**src/rtl/mod_n_counter_ctrl.sv**
```systemverilog
// mod_n_counter_ctrl: configurable modulo-N counter with one-shot/continuous modes and wrap counting
module mod_n_counter_ctrl #(
  parameter int WIDTH = 3
) (
  input  logic             clk,
  input  logic             clr,
  input  logic             cfg_valid,
  input  logic [WIDTH-1:0] cfg_modulus,
  input  logic             cfg_oneshot,
  output logic             cfg_ready,
  input  logic             start,
  input  logic             stop,
  output logic [WIDTH-1:0] count,
  output logic             tc,
  output logic             busy,
  output logic             done,
  output logic [7:0]       wraps,
  output logic             cfg_err
);
  typedef enum logic [1:0] {IDLE, ARMED, RUN, DONE} state_t;
  state_t state, state_d;
  logic [WIDTH-1:0] n, n_d, count_d;
  logic [7:0] wraps_d;
  logic mode, mode_d, err_d, cfg_acc, cfg_ok, last;
  assign cfg_ready = state != RUN;
  assign busy = state == RUN;
  assign done = state == DONE;
  assign cfg_acc = cfg_valid && cfg_ready;
  assign cfg_ok = cfg_modulus >= WIDTH'(2);
  assign last = count == n - WIDTH'(1);
  assign tc = busy && last;
  always_comb begin
    state_d = state;
    count_d = count;
    wraps_d = wraps;
    err_d = cfg_err;
    n_d = n;
    mode_d = mode;
    if (cfg_acc) begin
      err_d = !cfg_ok;
      if (cfg_ok) begin
        n_d = cfg_modulus;
        mode_d = cfg_oneshot;
        state_d = ARMED;
        count_d = '0;
      end
    end else if (start && (state == ARMED || state == DONE)) begin
      state_d = RUN;
      count_d = '0;
      wraps_d = '0;
    end else if (state == RUN) begin
      if (stop) begin
        state_d = ARMED;
        count_d = '0;
      end else if (last) begin
        count_d = '0;
        state_d = mode ? DONE : RUN;
        wraps_d = mode ? 8'd1 : (wraps == 8'hff ? wraps : wraps + 8'd1);
      end else begin
        count_d = count + WIDTH'(1);
      end
    end
  end
  always_ff @(posedge clk) begin
    if (clr) begin
      state <= IDLE;
      count <= '0;
      wraps <= '0;
      cfg_err <= 1'b0;
      n <= '0;
      mode <= 1'b0;
    end else begin
      state <= state_d;
      count <= count_d;
      wraps <= wraps_d;
      cfg_err <= err_d;
      n <= n_d;
      mode <= mode_d;
    end
  end
endmodule

```
**config.mk**
```make
export PLATFORM = asap7
export DESIGN_NAME = mod_n_counter_ctrl
export DESIGN_NICKNAME = d
export VERILOG_FILES = /design/src/rtl/mod_n_counter_ctrl.sv
export SDC_FILE = /design/constraint.sdc
export NUM_CORES = 1
export LEC_CHECK = 0
export BUFFER_PORTS_ARGS = -buffer_cell BUFx3_ASAP7_75t_R
export CAP_MARGIN = 20
export CELL_PAD_IN_SITES_DETAIL_PLACEMENT = 1
export CELL_PAD_IN_SITES_GLOBAL_PLACEMENT = 1
export CORE_MARGIN = 1.5
export CORE_UTILIZATION = 35
export CORNER = BC
export CTS_CLUSTER_SIZE = 12
export DETAILED_ROUTE_END_ITERATION = 6
export PLACE_DENSITY = 0.72
export SYNTH_ARGS = -nofsm -noshare
export SYNTH_HDL_FRONTEND = slang
export SYNTH_SLANG_ARGS = --single-unit
```
**constraint.sdc**
```tcl
# times in ps, capacitances in fF
create_clock -name clk -period 280 [get_ports clk]
set_clock_uncertainty 10 [all_clocks]
set_input_delay 0 -clock clk [delete_from_list [all_inputs] [get_ports clk]]
set_output_delay 0 -clock clk [all_outputs]
set_load 0.5 [all_outputs]
```
== Word-level counts from Yosys, hierarchy flattened ==
Cells that the tools add are included.

* Latch bits: 0
* Input bits: 9
* Flip-flop bits (word level): 18
* Memories: 0
* Word-level logic and storage cells: 52
* RAM bits: 0
* Output and inout bits: 16
* ROM bits: 0

* Divide/modulo/power cells: 0
* $lt $le $gt $ge: 1
* Multiplexer cells: 19
* Eq/ne operators: 9
* $add $sub $neg: 3
* Reduce and logical (&&, ||, !) cells: 13
* Bitwise operators: 1
* $mul: 0
* Shift operators: 0

{| class="wikitable"
|+ Operator list
! kind !! number
|-
| two-way mux 8 bit || 6
|-
| two-way mux 3 bit || 6
|-
| two-way mux 2 bit || 6
|-
| adder 8 x 1 -> 8 bit (second input constant) || 1
|-
| == test 8 bit (second input constant) || 1
|-
| AND reduction 5 bit || 1
|-
| == test 2 bit (second input constant) || 2
|-
| inequality test 2 x 1 -> 1 bit (second input constant) || 2
|-
| AND reduction 2 bit || 2
|-
| nonzero test 2 bit || 2
|-
| nonzero test 4 bit || 1
|-
| adder 3 x 1 -> 3 bit (second input constant) || 1
|-
| == test 3 bit || 1
|-
| >= comparator 3 x 2 -> 1 bit (second input constant) || 1
|-
| logical AND 1 bit || 3
|-
| inequality test 3 bit (second input constant) || 1
|-
| AND reduction 3 bit || 1
|-
| nonzero test 3 bit || 1
|-
| subtractor 3 x 1 -> 3 bit (second input constant) || 1
|-
| == test 2 x 1 -> 1 bit (second input constant) || 1
|-
| inequality test 2 bit (second input constant) || 1
|-
| logical NOT 1 bit || 1
|-
| logical OR 1 bit || 1
|-
| two-way mux 1 bit || 1
|-
| NOT 1 bit || 1
|}

== Longest topological paths before layout ==
Gate-level depths: netlist of the first run.

* Word-level depth: 7
* Mapped depth: 7
* Mapped depth without buffers: 6

== Worst setup path after synthesis of the first run ==
OpenSTA, ideal clock, no wires.

* Path kind: reg-to-reg
* From: register n[2]
* To: register wraps[1]
* Path slack: 70.9 ps
* Arrival: 189.9 ps
* Data required time: 260.8 ps
* Library setup time: 9.2 ps
* Cell stages (with the launch flop): 8
* Period minus slack after synthesis: 209.1 ps
* Buffers on the path: 1
* Cell sequence: DFFHQNx1 > XOR2x2 > OR5x1 > AND2x2 > AO21x1 > BUFx6f > AO21x1 > AO32x1

* Longest elaborated chain between the ends: 4

{| class="wikitable"
|+ Ends and longest elaborated chain
! what !! line !! source
|-
| start, declared || 22 || <nowiki>logic [WIDTH-1:0] n, n_d, count_d;</nowiki>
|-
| start signal, assigned || 77 || <nowiki>n <= n_d;</nowiki>
|-
| subtractor 3 x 1 -> 3 bit || 30 || <nowiki>assign last = count == n - WIDTH'(1);</nowiki>
|-
| == test 3 bit || 30 ||
|-
| nonzero test 2 bit (no source line) || n/a ||
|-
| AND reduction 5 bit (no source line) || n/a ||
|-
| end signal, assigned || 75 || <nowiki>wraps <= wraps_d;</nowiki>
|-
| end, declared || 17 || <nowiki>output logic [7:0] wraps,</nowiki>
|}

No other way between the ends.
A chain may end at the register's enable or synchronous reset.

== Final worst setup path of the first run ==
* From: register count[2]
* To: register wraps[0]

* Longest elaborated chain between the ends: 3

{| class="wikitable"
|+ Ends and longest elaborated chain
! what !! line !! source
|-
| start, declared || 13 || <nowiki>output logic [WIDTH-1:0] count,</nowiki>
|-
| start signal, assigned || 74 || <nowiki>count <= count_d;</nowiki>
|-
| == test 3 bit || 30 ||
|-
| nonzero test 2 bit (no source line) || n/a ||
|-
| AND reduction 5 bit (no source line) || n/a ||
|}

No other way between the ends.

==> summary.md, run 1 <==
| Metric | Value |
|---|---|
| Detailed Place HPWL | `288.4 um` |
| Gate Count Post-Synth | `131` |
| Detailed Route WL | `379 um` |
| Final Max Slew Viols | `0` |
| TritonCTS clock tree | `built` |
| Ys Warns | `1` |
| Share of cells above drive strength 1 | `41.57%` |
| M4 Wirelength | `22 um` |
| Area of the core | `43.39 um2` |
| Number of H-tree levels | `1` |
| Pint | `0.1661 mW` |
| Num rows | `24` |
| Layout net count | `188` |
| Most frequent cells in the layout | `26 x BUFx2, 24 x BUFx3, 21 x INVx1` |
| First-pass GRT wire length | `613 um` |
| Gp weighted congestion | `0.4923` |
| Port Buf Inserts | `24` |
| Most common cell after layout, fill and taps aside | `BUFx2` |
| Final Non-Filler Cells | `226` |
| Grt ovf | `0` |
| Starting DRT DRC Count | `18` |
| Num CTS Buffers | `3` |
| Post-Syn Nets | `140` |
| CP startpoint | `count[2]` |
| Die Height | `9.726 um` |
| Crit path DAT | `249 ps` |
| Area delta synth->final | `32.41%` |
| Flop pwr share | `46.6%` |
| Clock Latency Late Sink | `34 ps` |
| Worst min path class | `in2reg` |
| Initial core utilization | `36.49%` |
| Tmin final | `231.2 ps` |
| Max clock buf depth | `2` |
| Post-CTS resize count | `0` |
| Placed Instances | `199` |
| M2 WL | `157 um` |
| FF+latch area | `5.249 um2` |
| Hold Slack | `3.126 ps` |
| Reg2reg start | `count[2]` |
| Hold Fails Final Rpt | `0` |
| Number of clock sinks | `18` |
| CP required | `297 ps` |
| Area of the multi-input gates | `9.287 um2` |
| Root buf cell | `BUFx2` |
| Ant. Diodes | `0` |
| Max Used Layer | `M5` |
| Power per Cell Area | `11450 nW/um2` |
| M3 routed wirelength | `186 um` |
| Largest net degree at the start of global routing | `14` |
| Maximum VDD drop | `2.133 mV` |
| Tot GR Track Use | `4.878%` |
| Avg WL per Cell | `1.677 um` |
| Die X | `9.726 um` |
| Register area share after synthesis | `33.15%` |
| Routed vias/inst | `5.991` |
| Number of synthesized register bits | `18` |
| Total Power | `0.2400 mW` |
| Via count | `1354` |
| Slew Limit Headroom | `81.45%` |
| Die Footprint | `94.60 um2` |
| Maximum clock frequency | `4325 MHz` |
| R2R setup slack | `49 ps` |
| Switching power | `0.07391 mW` |
| Fillers | `322` |
| # hold bufs at CTS | `23` |
| Util after Layout | `48.32%` |
| Critical Path End Type | `register` |
| DRC | `0` |
| Worst Tran Pin Value | `59.36 ps` |
| Unrepaired setup endpoints after global routing | `false` |
| Min-delay src | `cfg_modulus[1]` |
| Kind of critical path | `reg2reg` |
| # IOs | `25` |
| Setup tns final | `0 ps` |
| Drt pass-1 iters | `3` |
| Clock transition at path regs | `25 ps` |
| Setup Buffers After CTS | `0` |
| Status | `complete, no violations` |
| Post-synth cell types | `28` |
| Startpoint Class | `register` |
| Switching portion of total power | `30.79%` |
| Logic pwr share | `30.1%` |
| Worst-path fanout max | `8` |
| Post-synth design cell area | `15.83 um2` |
| Finish-stage setup viols | `0` |
| Max cap viols | `0` |
| Syn Area/Cell | `0.1209 um2` |
| Leak pwr | `12.98 nW` |
| Vias in the first global route | `1313` |
| Period utilisation layout | `82.58%` |
| Clk network pwr share | `23.4%` |
| Routed Antenna Nets | `0` |
## cells by family after synthesis
family,synth area share (%)
xor gates and xnor gates,5.157
and+or+nand+nor,26.80
DFF,33.15
buffers and inverters,8.195
AOI/OAI and AO/OA,26.70
## state kept, by name, summed over array words and instances, names as in the netlist
register	flops
state	2
mode	1
n	3
wraps	8
count	3
cfg_err	1
## cell usage after synthesis, drive strengths merged
master | number | area [um2]
OA31 | 1 | 0.2187
OAI21 | 3 | 0.3499
INV | 21 | 0.9185
OR2 | 3 | 0.2624
AO221 | 2 | 0.2916
DFFHQN | 18 | 5.249
OA211 | 5 | 0.5832
XOR2 | 2 | 0.3208
XNOR2 | 3 | 0.4957
OR5 | 2 | 0.2333
NOR2 | 6 | 0.5249
OR4 | 2 | 0.2041
AOI21 | 3 | 0.3499
BUF | 4 | 0.3791
AOI211 | 1 | 0.1750
NAND2 | 10 | 0.8748
AND3 | 5 | 0.4374
OA21 | 3 | 0.3062
AND2 | 7 | 0.6124
NAND3 | 1 | 0.1604
AND5 | 2 | 0.2333
AO32 | 6 | 0.6998
AO21 | 12 | 1.050
OR3 | 8 | 0.6998
AOI221 | 1 | 0.2041
## metal layers
| layer | global-route usage, % | vias up |
|---|---|---|
| M1 | - | 552 |
| M6 | 0 | 0 |
| M5 | 1.302 | 0 |
| M4 | 1.509 | 18 |
| M7 | 0 | - |
| M2 | 10.70 | 733 |
| M3 | 9.933 | 51 |
## critical path, cell delays in order, from the launching register on
cell      delay (ps)
DFFHQNx1          51
XOR2x2            25
OR5x1             37
AND2x2            19
AO21x1            30
AO221x1           30
AOI21x1            8
BUFx2             15
## final timing paths
| check | to | depth (start not counted) |
|---|---|---|
| max reg2reg | wraps[0] | 7 |
| max | wraps[0] | 7 |
| min reg2reg | wraps[6] | 1 |
| min | cfg_err | 4 |
## power groups by stage
| stage | Sequential [mW] | Clock (mW) | Combinational [mW] |
|---|---|---|---|
| global placement | 0.115 | 0 | 0.0634 |
| detailed placement | 0.116 | 0 | 0.0637 |
| CTS | 0.112 | 0.0572 | 0.0723 |
| floorplan | 0.114 | 0 | 0.0505 |
| global route | 0.112 | 0.0589 | 0.0758 |
| finish | 0.112 | 0.0561 | 0.0722 |
## per-stage QoR
step | cell area, um2 | worst slack [ps]
after global placement | 18.95 | 62.82
after floorplan | 15.83 | 70.89
after detailed placement | 18.95 | 59.20
after CTS | 20.97 | 50.40
after global routing | 20.97 | 42.84
final | 20.97 | 48.78
## layout make-up
cell class,instances,area share [%]
sequential,18,25.03
inverter,21,4.381
multi-input combinational,88,44.30
clock buffer,4,1.599
tap,48,6.676
timing repair buffer,47,18.01
Power figures use the tool's default switching activity.
==> inputs of run 2 (changes only) <==
--- a/config.mk
+++ b/config.mk
@@ -5,6 +5,7 @@
 export SDC_FILE = /design/constraint.sdc
 export NUM_CORES = 1
 export LEC_CHECK = 0
+export ABC_AREA = 1
 export BUFFER_PORTS_ARGS = -buffer_cell BUFx3_ASAP7_75t_R
 export CAP_MARGIN = 20
 export CELL_PAD_IN_SITES_DETAIL_PLACEMENT = 1
@@ -14,7 +15,7 @@
 export CORNER = BC
 export CTS_CLUSTER_SIZE = 12
 export DETAILED_ROUTE_END_ITERATION = 6
-export PLACE_DENSITY = 0.72
+export PLACE_DENSITY = 0.71
 export SYNTH_ARGS = -nofsm -noshare
 export SYNTH_HDL_FRONTEND = slang
 export SYNTH_SLANG_ARGS = --single-unit
==> constraint.sdc (replaced) <==
# times in ps, capacitances in fF
create_clock -name clk -period 220 [get_ports clk]
set_clock_uncertainty 10 [all_clocks]
set_input_delay 0 -clock clk [delete_from_list [all_inputs] [get_ports clk]]
set_output_delay 0 -clock clk [all_outputs]
set_load 0.5 [all_outputs]
==> summary.md, run 2 <==
| Metric | Value |
|---|---|
| Status | `complete, no violations` |
| Leak pwr | `15.49 nW` |
| Util after Layout | `47.46%` |
| Top reg by flops | `wraps` |
| Detailed Place HPWL | `325.3 um` |
| Max reg flops | `8` |
| Layout net count | `216` |
| Max cap viols | `0` |
| Setup tns final | `0 ps` |
| Largest regs | `wraps (8), count (3), n (3)` |
| Hold Fails Final Rpt | `0` |
| Tmin final | `206.9 ps` |
| Port Buf Inserts | `24` |
| Initial core utilization | `36.75%` |
| TritonCTS clock tree | `built` |
| Largest net degree at the start of global routing | `11` |
| CP required | `235 ps` |
| # IOs | `25` |
| Finish-stage setup viols | `0` |
| Main synth FF type | `DFFHQNx1` |
| Reg2reg start | `state[0]` |
| R2R setup slack | `13 ps` |
| Post-synth design cell area | `18.81 um2` |
| Startpoint Class | `register` |
| Max clock buf depth | `2` |
| Routed Antenna Nets | `0` |
| Most common cell after layout, fill and taps aside | `BUFx3` |
| Period utilisation layout | `94.06%` |
| Share of cells above drive strength 1 | `40.29%` |
| Reg2Reg Depth | `7` |
| Unrepaired setup endpoints after global routing | `false` |
| Most frequent cells in the layout | `27 x BUFx3, 25 x INVx1, 25 x NOR2x1` |
| Die Footprint | `106.7 um2` |
| Min-delay src | `clr` |
| Power per Cell Area | `11940 nW/um2` |
| Slew Limit Headroom | `83.64%` |
| DRC | `0` |
| Crit path DAT | `222 ps` |
| Ys async rst share | `0%` |
| Die Height | `10.33 um` |
| Worst Tran Pin Value | `52.34 ps` |
| Number of synthesized register bits | `18` |
| Drt pass-1 iters | `2` |
| Maximum VDD drop | `2.278 mV` |
| Via count | `1404` |
| Ant. Diodes | `0` |
| Number of clock sinks | `18` |
| Num rows | `26` |
| Maximum clock frequency | `4833 MHz` |
| Post-synth top area share | `27.91%` |
| Hold Path End | `wraps[1]` |
| Tot GR Track Use | `4.842%` |
| Critical Path End Type | `register` |
| Fillers | `381` |
| Detailed Route WL | `403 um` |
| Grt ovf | `0` |
| Cell taking the most area after synthesis | `DFFHQNx1` |
| Commonest cells in the netlist | `25 x INVx1, 25 x NOR2x1, 18 x DFFHQNx1` |
| First-pass GRT wire length | `676 um` |
| Syn Area/Cell | `0.1198 um2` |
| Clock transition at path regs | `24 ps` |
| Post-synth cell types | `20` |
| Post-Syn Nets | `166` |
| Area of the core | `51.18 um2` |
| Reg2reg end | `wraps[3]` |
| Kind of critical path | `reg2reg` |
| Num CTS Buffers | `3` |
| Register area share after synthesis | `27.91%` |
| Gp weighted congestion | `0.4988` |
| WHS Path Cells | `6` |
| Root buf cell | `BUFx2` |
| Area delta synth->final | `29.15%` |
| Vias in the first global route | `1446` |
| Die X | `10.33 um` |
| Routed vias/inst | `5.442` |
| Starting DRT DRC Count | `21` |
| Ys Warns | `1` |
| Clock Latency Late Sink | `34 ps` |
| Top post-synthesis cells by area | `DFFHQNx1 28%, NOR2x1 12%, AOI21x1 8.1%` |
| Worst-path fanout max | `6` |
| Number of H-tree levels | `1` |
| Avg WL per Cell | `1.562 um` |
| Final Max Slew Viols | `0` |
| Total Power | `0.2899 mW` |
| Gate Count Post-Synth | `157` |
| Worst min path class | `in2reg` |
-- run 2: changes by cell type in the layout (fill, tap and decap cells not counted), moves of 4 or more --
cell / change
NOR2x1: +19
AOI21x1: +10
NAND2x1: +7
AO21x1: -8
BUFx2: -4
OR3x1: -8
INVx1: +4
OAI21x1: +10
AO32x1: -6
NAND3x1: +5
XOR2x2: +7
-- run 2: kinds of logic (layout without fill, tap and decap cells) --
kind of cell	Yosys count	count (layout)	synth area share [%]
and+or+nand+nor	63	63	34.57
DFF	18	18	27.91
buffers and inverters	30	79	7.829
AOI/OAI and AO/OA	37	37	22.02
xor gates and xnor gates	9	9	7.674
-- run 2: worst max-delay path, cell delays in order, from the launching register on --
cell and delay (ps):
DFFHQNx1 55, NOR2x1 27, NAND2x1 20, OA21x2 22
INVx1 11, NAND2x1 29, OAI21x1 13, AOI21x1 9
-- run 2: metrics by stage --
step | instances | hold WS (ps) | setup slack [ps] | instance area [um2]
after floorplan | 157 | -5.130 | 25.80 | 18.81
after global placement | 235 | 7.389 | 21.29 | 22.57
after detailed placement | 235 | 7.856 | 12.40 | 22.57
after CTS | 258 | 2.362 | 11.80 | 24.29
after global routing | 258 | 2.830 | 3.675 | 24.29
final | 258 | 2.783 | 13.08 | 24.29
-- run 2: how the worst max path moves through the flow --
stage,start,endpoint,slack (ps),depth (start not counted)
6_report,state[0],wraps[3],13,7
5_1_grt,state[0],wraps[3],4,7
4_1_cts,state[0],wraps[2],12,7
3_5_place_dp,state[0],wraps[2],12,7
3_3_place_gp,state[0],wraps[5],21,7
2_1_floorplan,wraps[0],wraps[1],26,7
-- run 2: final cells by class --
cell class	instances	area, um2	share of cell area, %
multi-input cells	109	12.09	49.76
well taps	52	1.516	6.242
inverters	29	1.356	5.582
clock buffers	4	0.3353	1.381
flip-flops and latches	18	5.249	21.61
repair buffers	46	3.747	15.43
-- run 2: report_power, final --
part	internal, mW	total, mW	switching, mW
clock	0.0295	0.0717	0.0422
sequential	0.129	0.136	0.00689
combinational	0.0391	0.0823	0.0432
-- run 2: per-layer routing --
metal | GRT usage (%) | vias up | routed length (um)
M1 | - | 586 | -
M2 | 10.02 | 763 | 170
M3 | 10.23 | 39 | 199
M4 | 1.786 | 16 | 24
M5 | 1.192 | 0 | 9
M6 | 0 | 0 | 0
M7 | 0 | - | 0
-- run 2: what timing repair did --
action / in CTS / in global routing
hold buffers: 19 / 0
endpoints found under the hold margin: 17 / 0
gates resized for setup: 0 / 0
setup endpoints to repair: 0 / 0
setup buffers: 0 / 0
==> inputs of run 3 (changes only) <==
--- a/config.mk
+++ b/config.mk
@@ -13,9 +13,10 @@
 export CORE_MARGIN = 1.5
 export CORE_UTILIZATION = 35
 export CORNER = BC
+export CTS_CLUSTER_DIAMETER = 5
 export CTS_CLUSTER_SIZE = 12
 export DETAILED_ROUTE_END_ITERATION = 6
-export PLACE_DENSITY = 0.71
+export PLACE_DENSITY_LB_ADDON = 0.25
 export SYNTH_ARGS = -nofsm -noshare
 export SYNTH_HDL_FRONTEND = slang
 export SYNTH_SLANG_ARGS = --single-unit
==> summary.md, run 3 (synthesis results as in run 2) <==
| Metric | Value |
|---|---|
| Leak pwr | `15.41 nW` |
| Setup Buffers After CTS | `0` |
| Crit path DAT | `221 ps` |
| Critical Path End Type | `register` |
| R2R setup slack | `12 ps` |
| Pint | `0.1970 mW` |
| Vias in the first global route | `1405` |
| Num CTS Buffers | `3` |
| Power per Cell Area | `11920 nW/um2` |
| Switching power | `0.09156 mW` |
| Reg2reg end | `wraps[5]` |
| Share of cells above drive strength 1 | `40.00%` |
| # IOs | `25` |
| Gp weighted congestion | `0.4866` |
| Cell chain of the critical path | `NOR2x1, NAND2x1, OA21x2, INVx1, NAND2x1, OAI21x1, AOI21x1` |
| Number of H-tree levels | `1` |
| Detailed Place HPWL | `318.6 um` |
| Largest net degree at the start of global routing | `11` |
| Most frequent cells in the layout | `26 x BUFx3, 25 x INVx1, 25 x NOR2x1` |
| Worst-path fanout max | `6` |
| Final instance area | `24.20 um2` |
| Flop pwr share | `47.1%` |
| WHS Path Cells | `6` |
| Top reg by flops | `wraps` |
| Fillers | `365` |
| Unrepaired setup endpoints after global routing | `false` |
| M4 Wirelength | `21 um` |
| Kind of critical path | `reg2reg` |
| Ant. Diodes | `0` |
| Area of the multi-input gates | `12.09 um2` |
| Clock transition at path regs | `25 ps` |
| Num rows | `26` |
| TritonCTS clock tree | `built` |
| CP max stage delay | `55 ps` |
| Routed Antenna Nets | `0` |
| Most common cell after layout, fill and taps aside | `BUFx3` |
| Layout net count | `215` |
| Root buf cell | `BUFx2` |
| Reg2reg start | `state[0]` |
| Slowest CP cell | `DFFHQNx1` |
| Largest regs | `wraps (8), count (3), n (3)` |
| M2 WL | `173 um` |
| Tot GR Track Use | `4.642%` |
| Detailed Route WL | `395 um` |
| Avg WL per Cell | `1.537 um` |
| Clock Latency Late Sink | `34 ps` |
| Routed vias/inst | `5.471` |
| Initial core utilization | `36.75%` |
| Grt ovf | `0` |
| Area after DPL | `22.48 um2` |
| CP required | `233 ps` |
| Slew Limit Headroom | `83.39%` |
| Startpoint Class | `register` |
| Reg2Reg Depth | `7` |
| Hold Path End | `wraps[1]` |
| DRC | `0` |
| M3 routed wirelength | `191 um` |
| Max reg flops | `8` |
| Worst min path class | `in2reg` |
| Maximum VDD drop | `3.092 mV` |
| Area delta synth->final | `28.68%` |
| Worst Tran Pin Value | `53.14 ps` |
| Tmin final | `207.8 ps` |
| Area of the core | `51.18 um2` |
| Min-delay src | `clr` |
| Drt pass-1 iters | `2` |
| Die Footprint | `106.7 um2` |
| Port Buf Inserts | `24` |
| Logic pwr share | `28.3%` |
| Period utilisation layout | `94.47%` |
| Status | `complete, no violations` |
| Number of clock sinks | `18` |
| Via count | `1406` |
| Maximum clock frequency | `4812 MHz` |
| Max clock buf depth | `2` |
| Die Height | `10.33 um` |
| Die X | `10.33 um` |
| First-pass GRT wire length | `653 um` |
| Starting DRT DRC Count | `12` |
| FF+latch area | `5.249 um2` |
| Hold Fails Final Rpt | `0` |
| Setup tns final | `0 ps` |
| Final Max Slew Viols | `0` |
| Clk network pwr share | `24.6%` |
| Switching portion of total power | `31.73%` |
| Most Frequent Cell on Critical Path | `NAND2x1` |
| Max cap viols | `0` |
| Finish-stage setup viols | `0` |
run 3: repair_timing:
action,4_1_cts,5_1_grt
hold endpoints to repair,17,0
resized for setup,0,0
hold buffers,19,0
run 3: metrics by stage:
| step | utilization (%) | power [mW] | setup slack (ps) | instances | hold slack, ps |
|---|---|---|---|---|---|
| 2_1_floorplan | - | 0.1996 | 25.80 | 157 | -5.130 |
| 3_3_place_gp | 43.93 | 0.2136 | 18.57 | 234 | 7.539 |
| 3_5_place_dp | 43.93 | 0.2147 | 15.33 | 234 | 7.507 |
| 4_1_cts | 47.29 | 0.2890 | 12.65 | 257 | 1.432 |
| 5_1_grt | 47.29 | 0.2964 | 5.861 | 257 | 3.473 |
| 6_report | 47.29 | 0.2886 | 12.16 | 257 | 1.985 |
run 3: final cells by class:
class / count / share of cell area, %
sequential: 18 / 21.69
clock buffer: 4 / 1.386
inverter: 29 / 5.602
timing repair buffer: 45 / 15.12
tap: 52 / 6.265
multi-input combinational: 109 / 49.94
run 3: how the worst max path moves through the flow:
| stage | from | end | slack, ps | cells after the start |
|---|---|---|---|---|
| 2_1_floorplan | wraps[0] | wraps[1] | 26 | 7 |
| 3_3_place_gp | state[0] | wraps[5] | 19 | 7 |
| 3_5_place_dp | state[0] | wraps[5] | 15 | 7 |
| 4_1_cts | state[0] | wraps[5] | 13 | 7 |
| 5_1_grt | state[0] | wraps[5] | 6 | 7 |
| 6_report | state[0] | wraps[5] | 12 | 7 |
run 3: power groups by stage:
| stage | Clock, mW | Sequential [mW] | Combinational, mW |
|---|---|---|---|
| 4_1_cts | 0.0711 | 0.136 | 0.0819 |
| 6_report | 0.0710 | 0.136 | 0.0816 |
| 3_3_place_gp | 0 | 0.141 | 0.0729 |
| 2_1_floorplan | 0 | 0.140 | 0.0595 |
| 5_1_grt | 0.0747 | 0.136 | 0.0853 |
| 3_5_place_dp | 0 | 0.141 | 0.0738 |
run 3: per-layer routing:
| metal | part of all wire, % | vias to the layer above | track usage, % |
|---|---|---|---|
| M6 | 0 | 0 | 0 |
| M3 | 48 | 50 | 9.238 |
| M2 | 44 | 759 | 10.37 |
| M4 | 5.3 | 13 | 1.711 |
| M1 | - | 584 | - |
| M7 | 0 | - | 0 |
| M5 | 2.0 | 0 | 1.038 |
run 3: worst max-delay path: cells and delay by family (launching register included):
| family | cells | cell delay, ps |
|---|---|---|
| and+or+nand+nor | 3 | 74 |
| DFF | 1 | 55 |
| buffers and inverters | 1 | 11 |
| AOI/OAI and AO/OA | 3 | 44 |
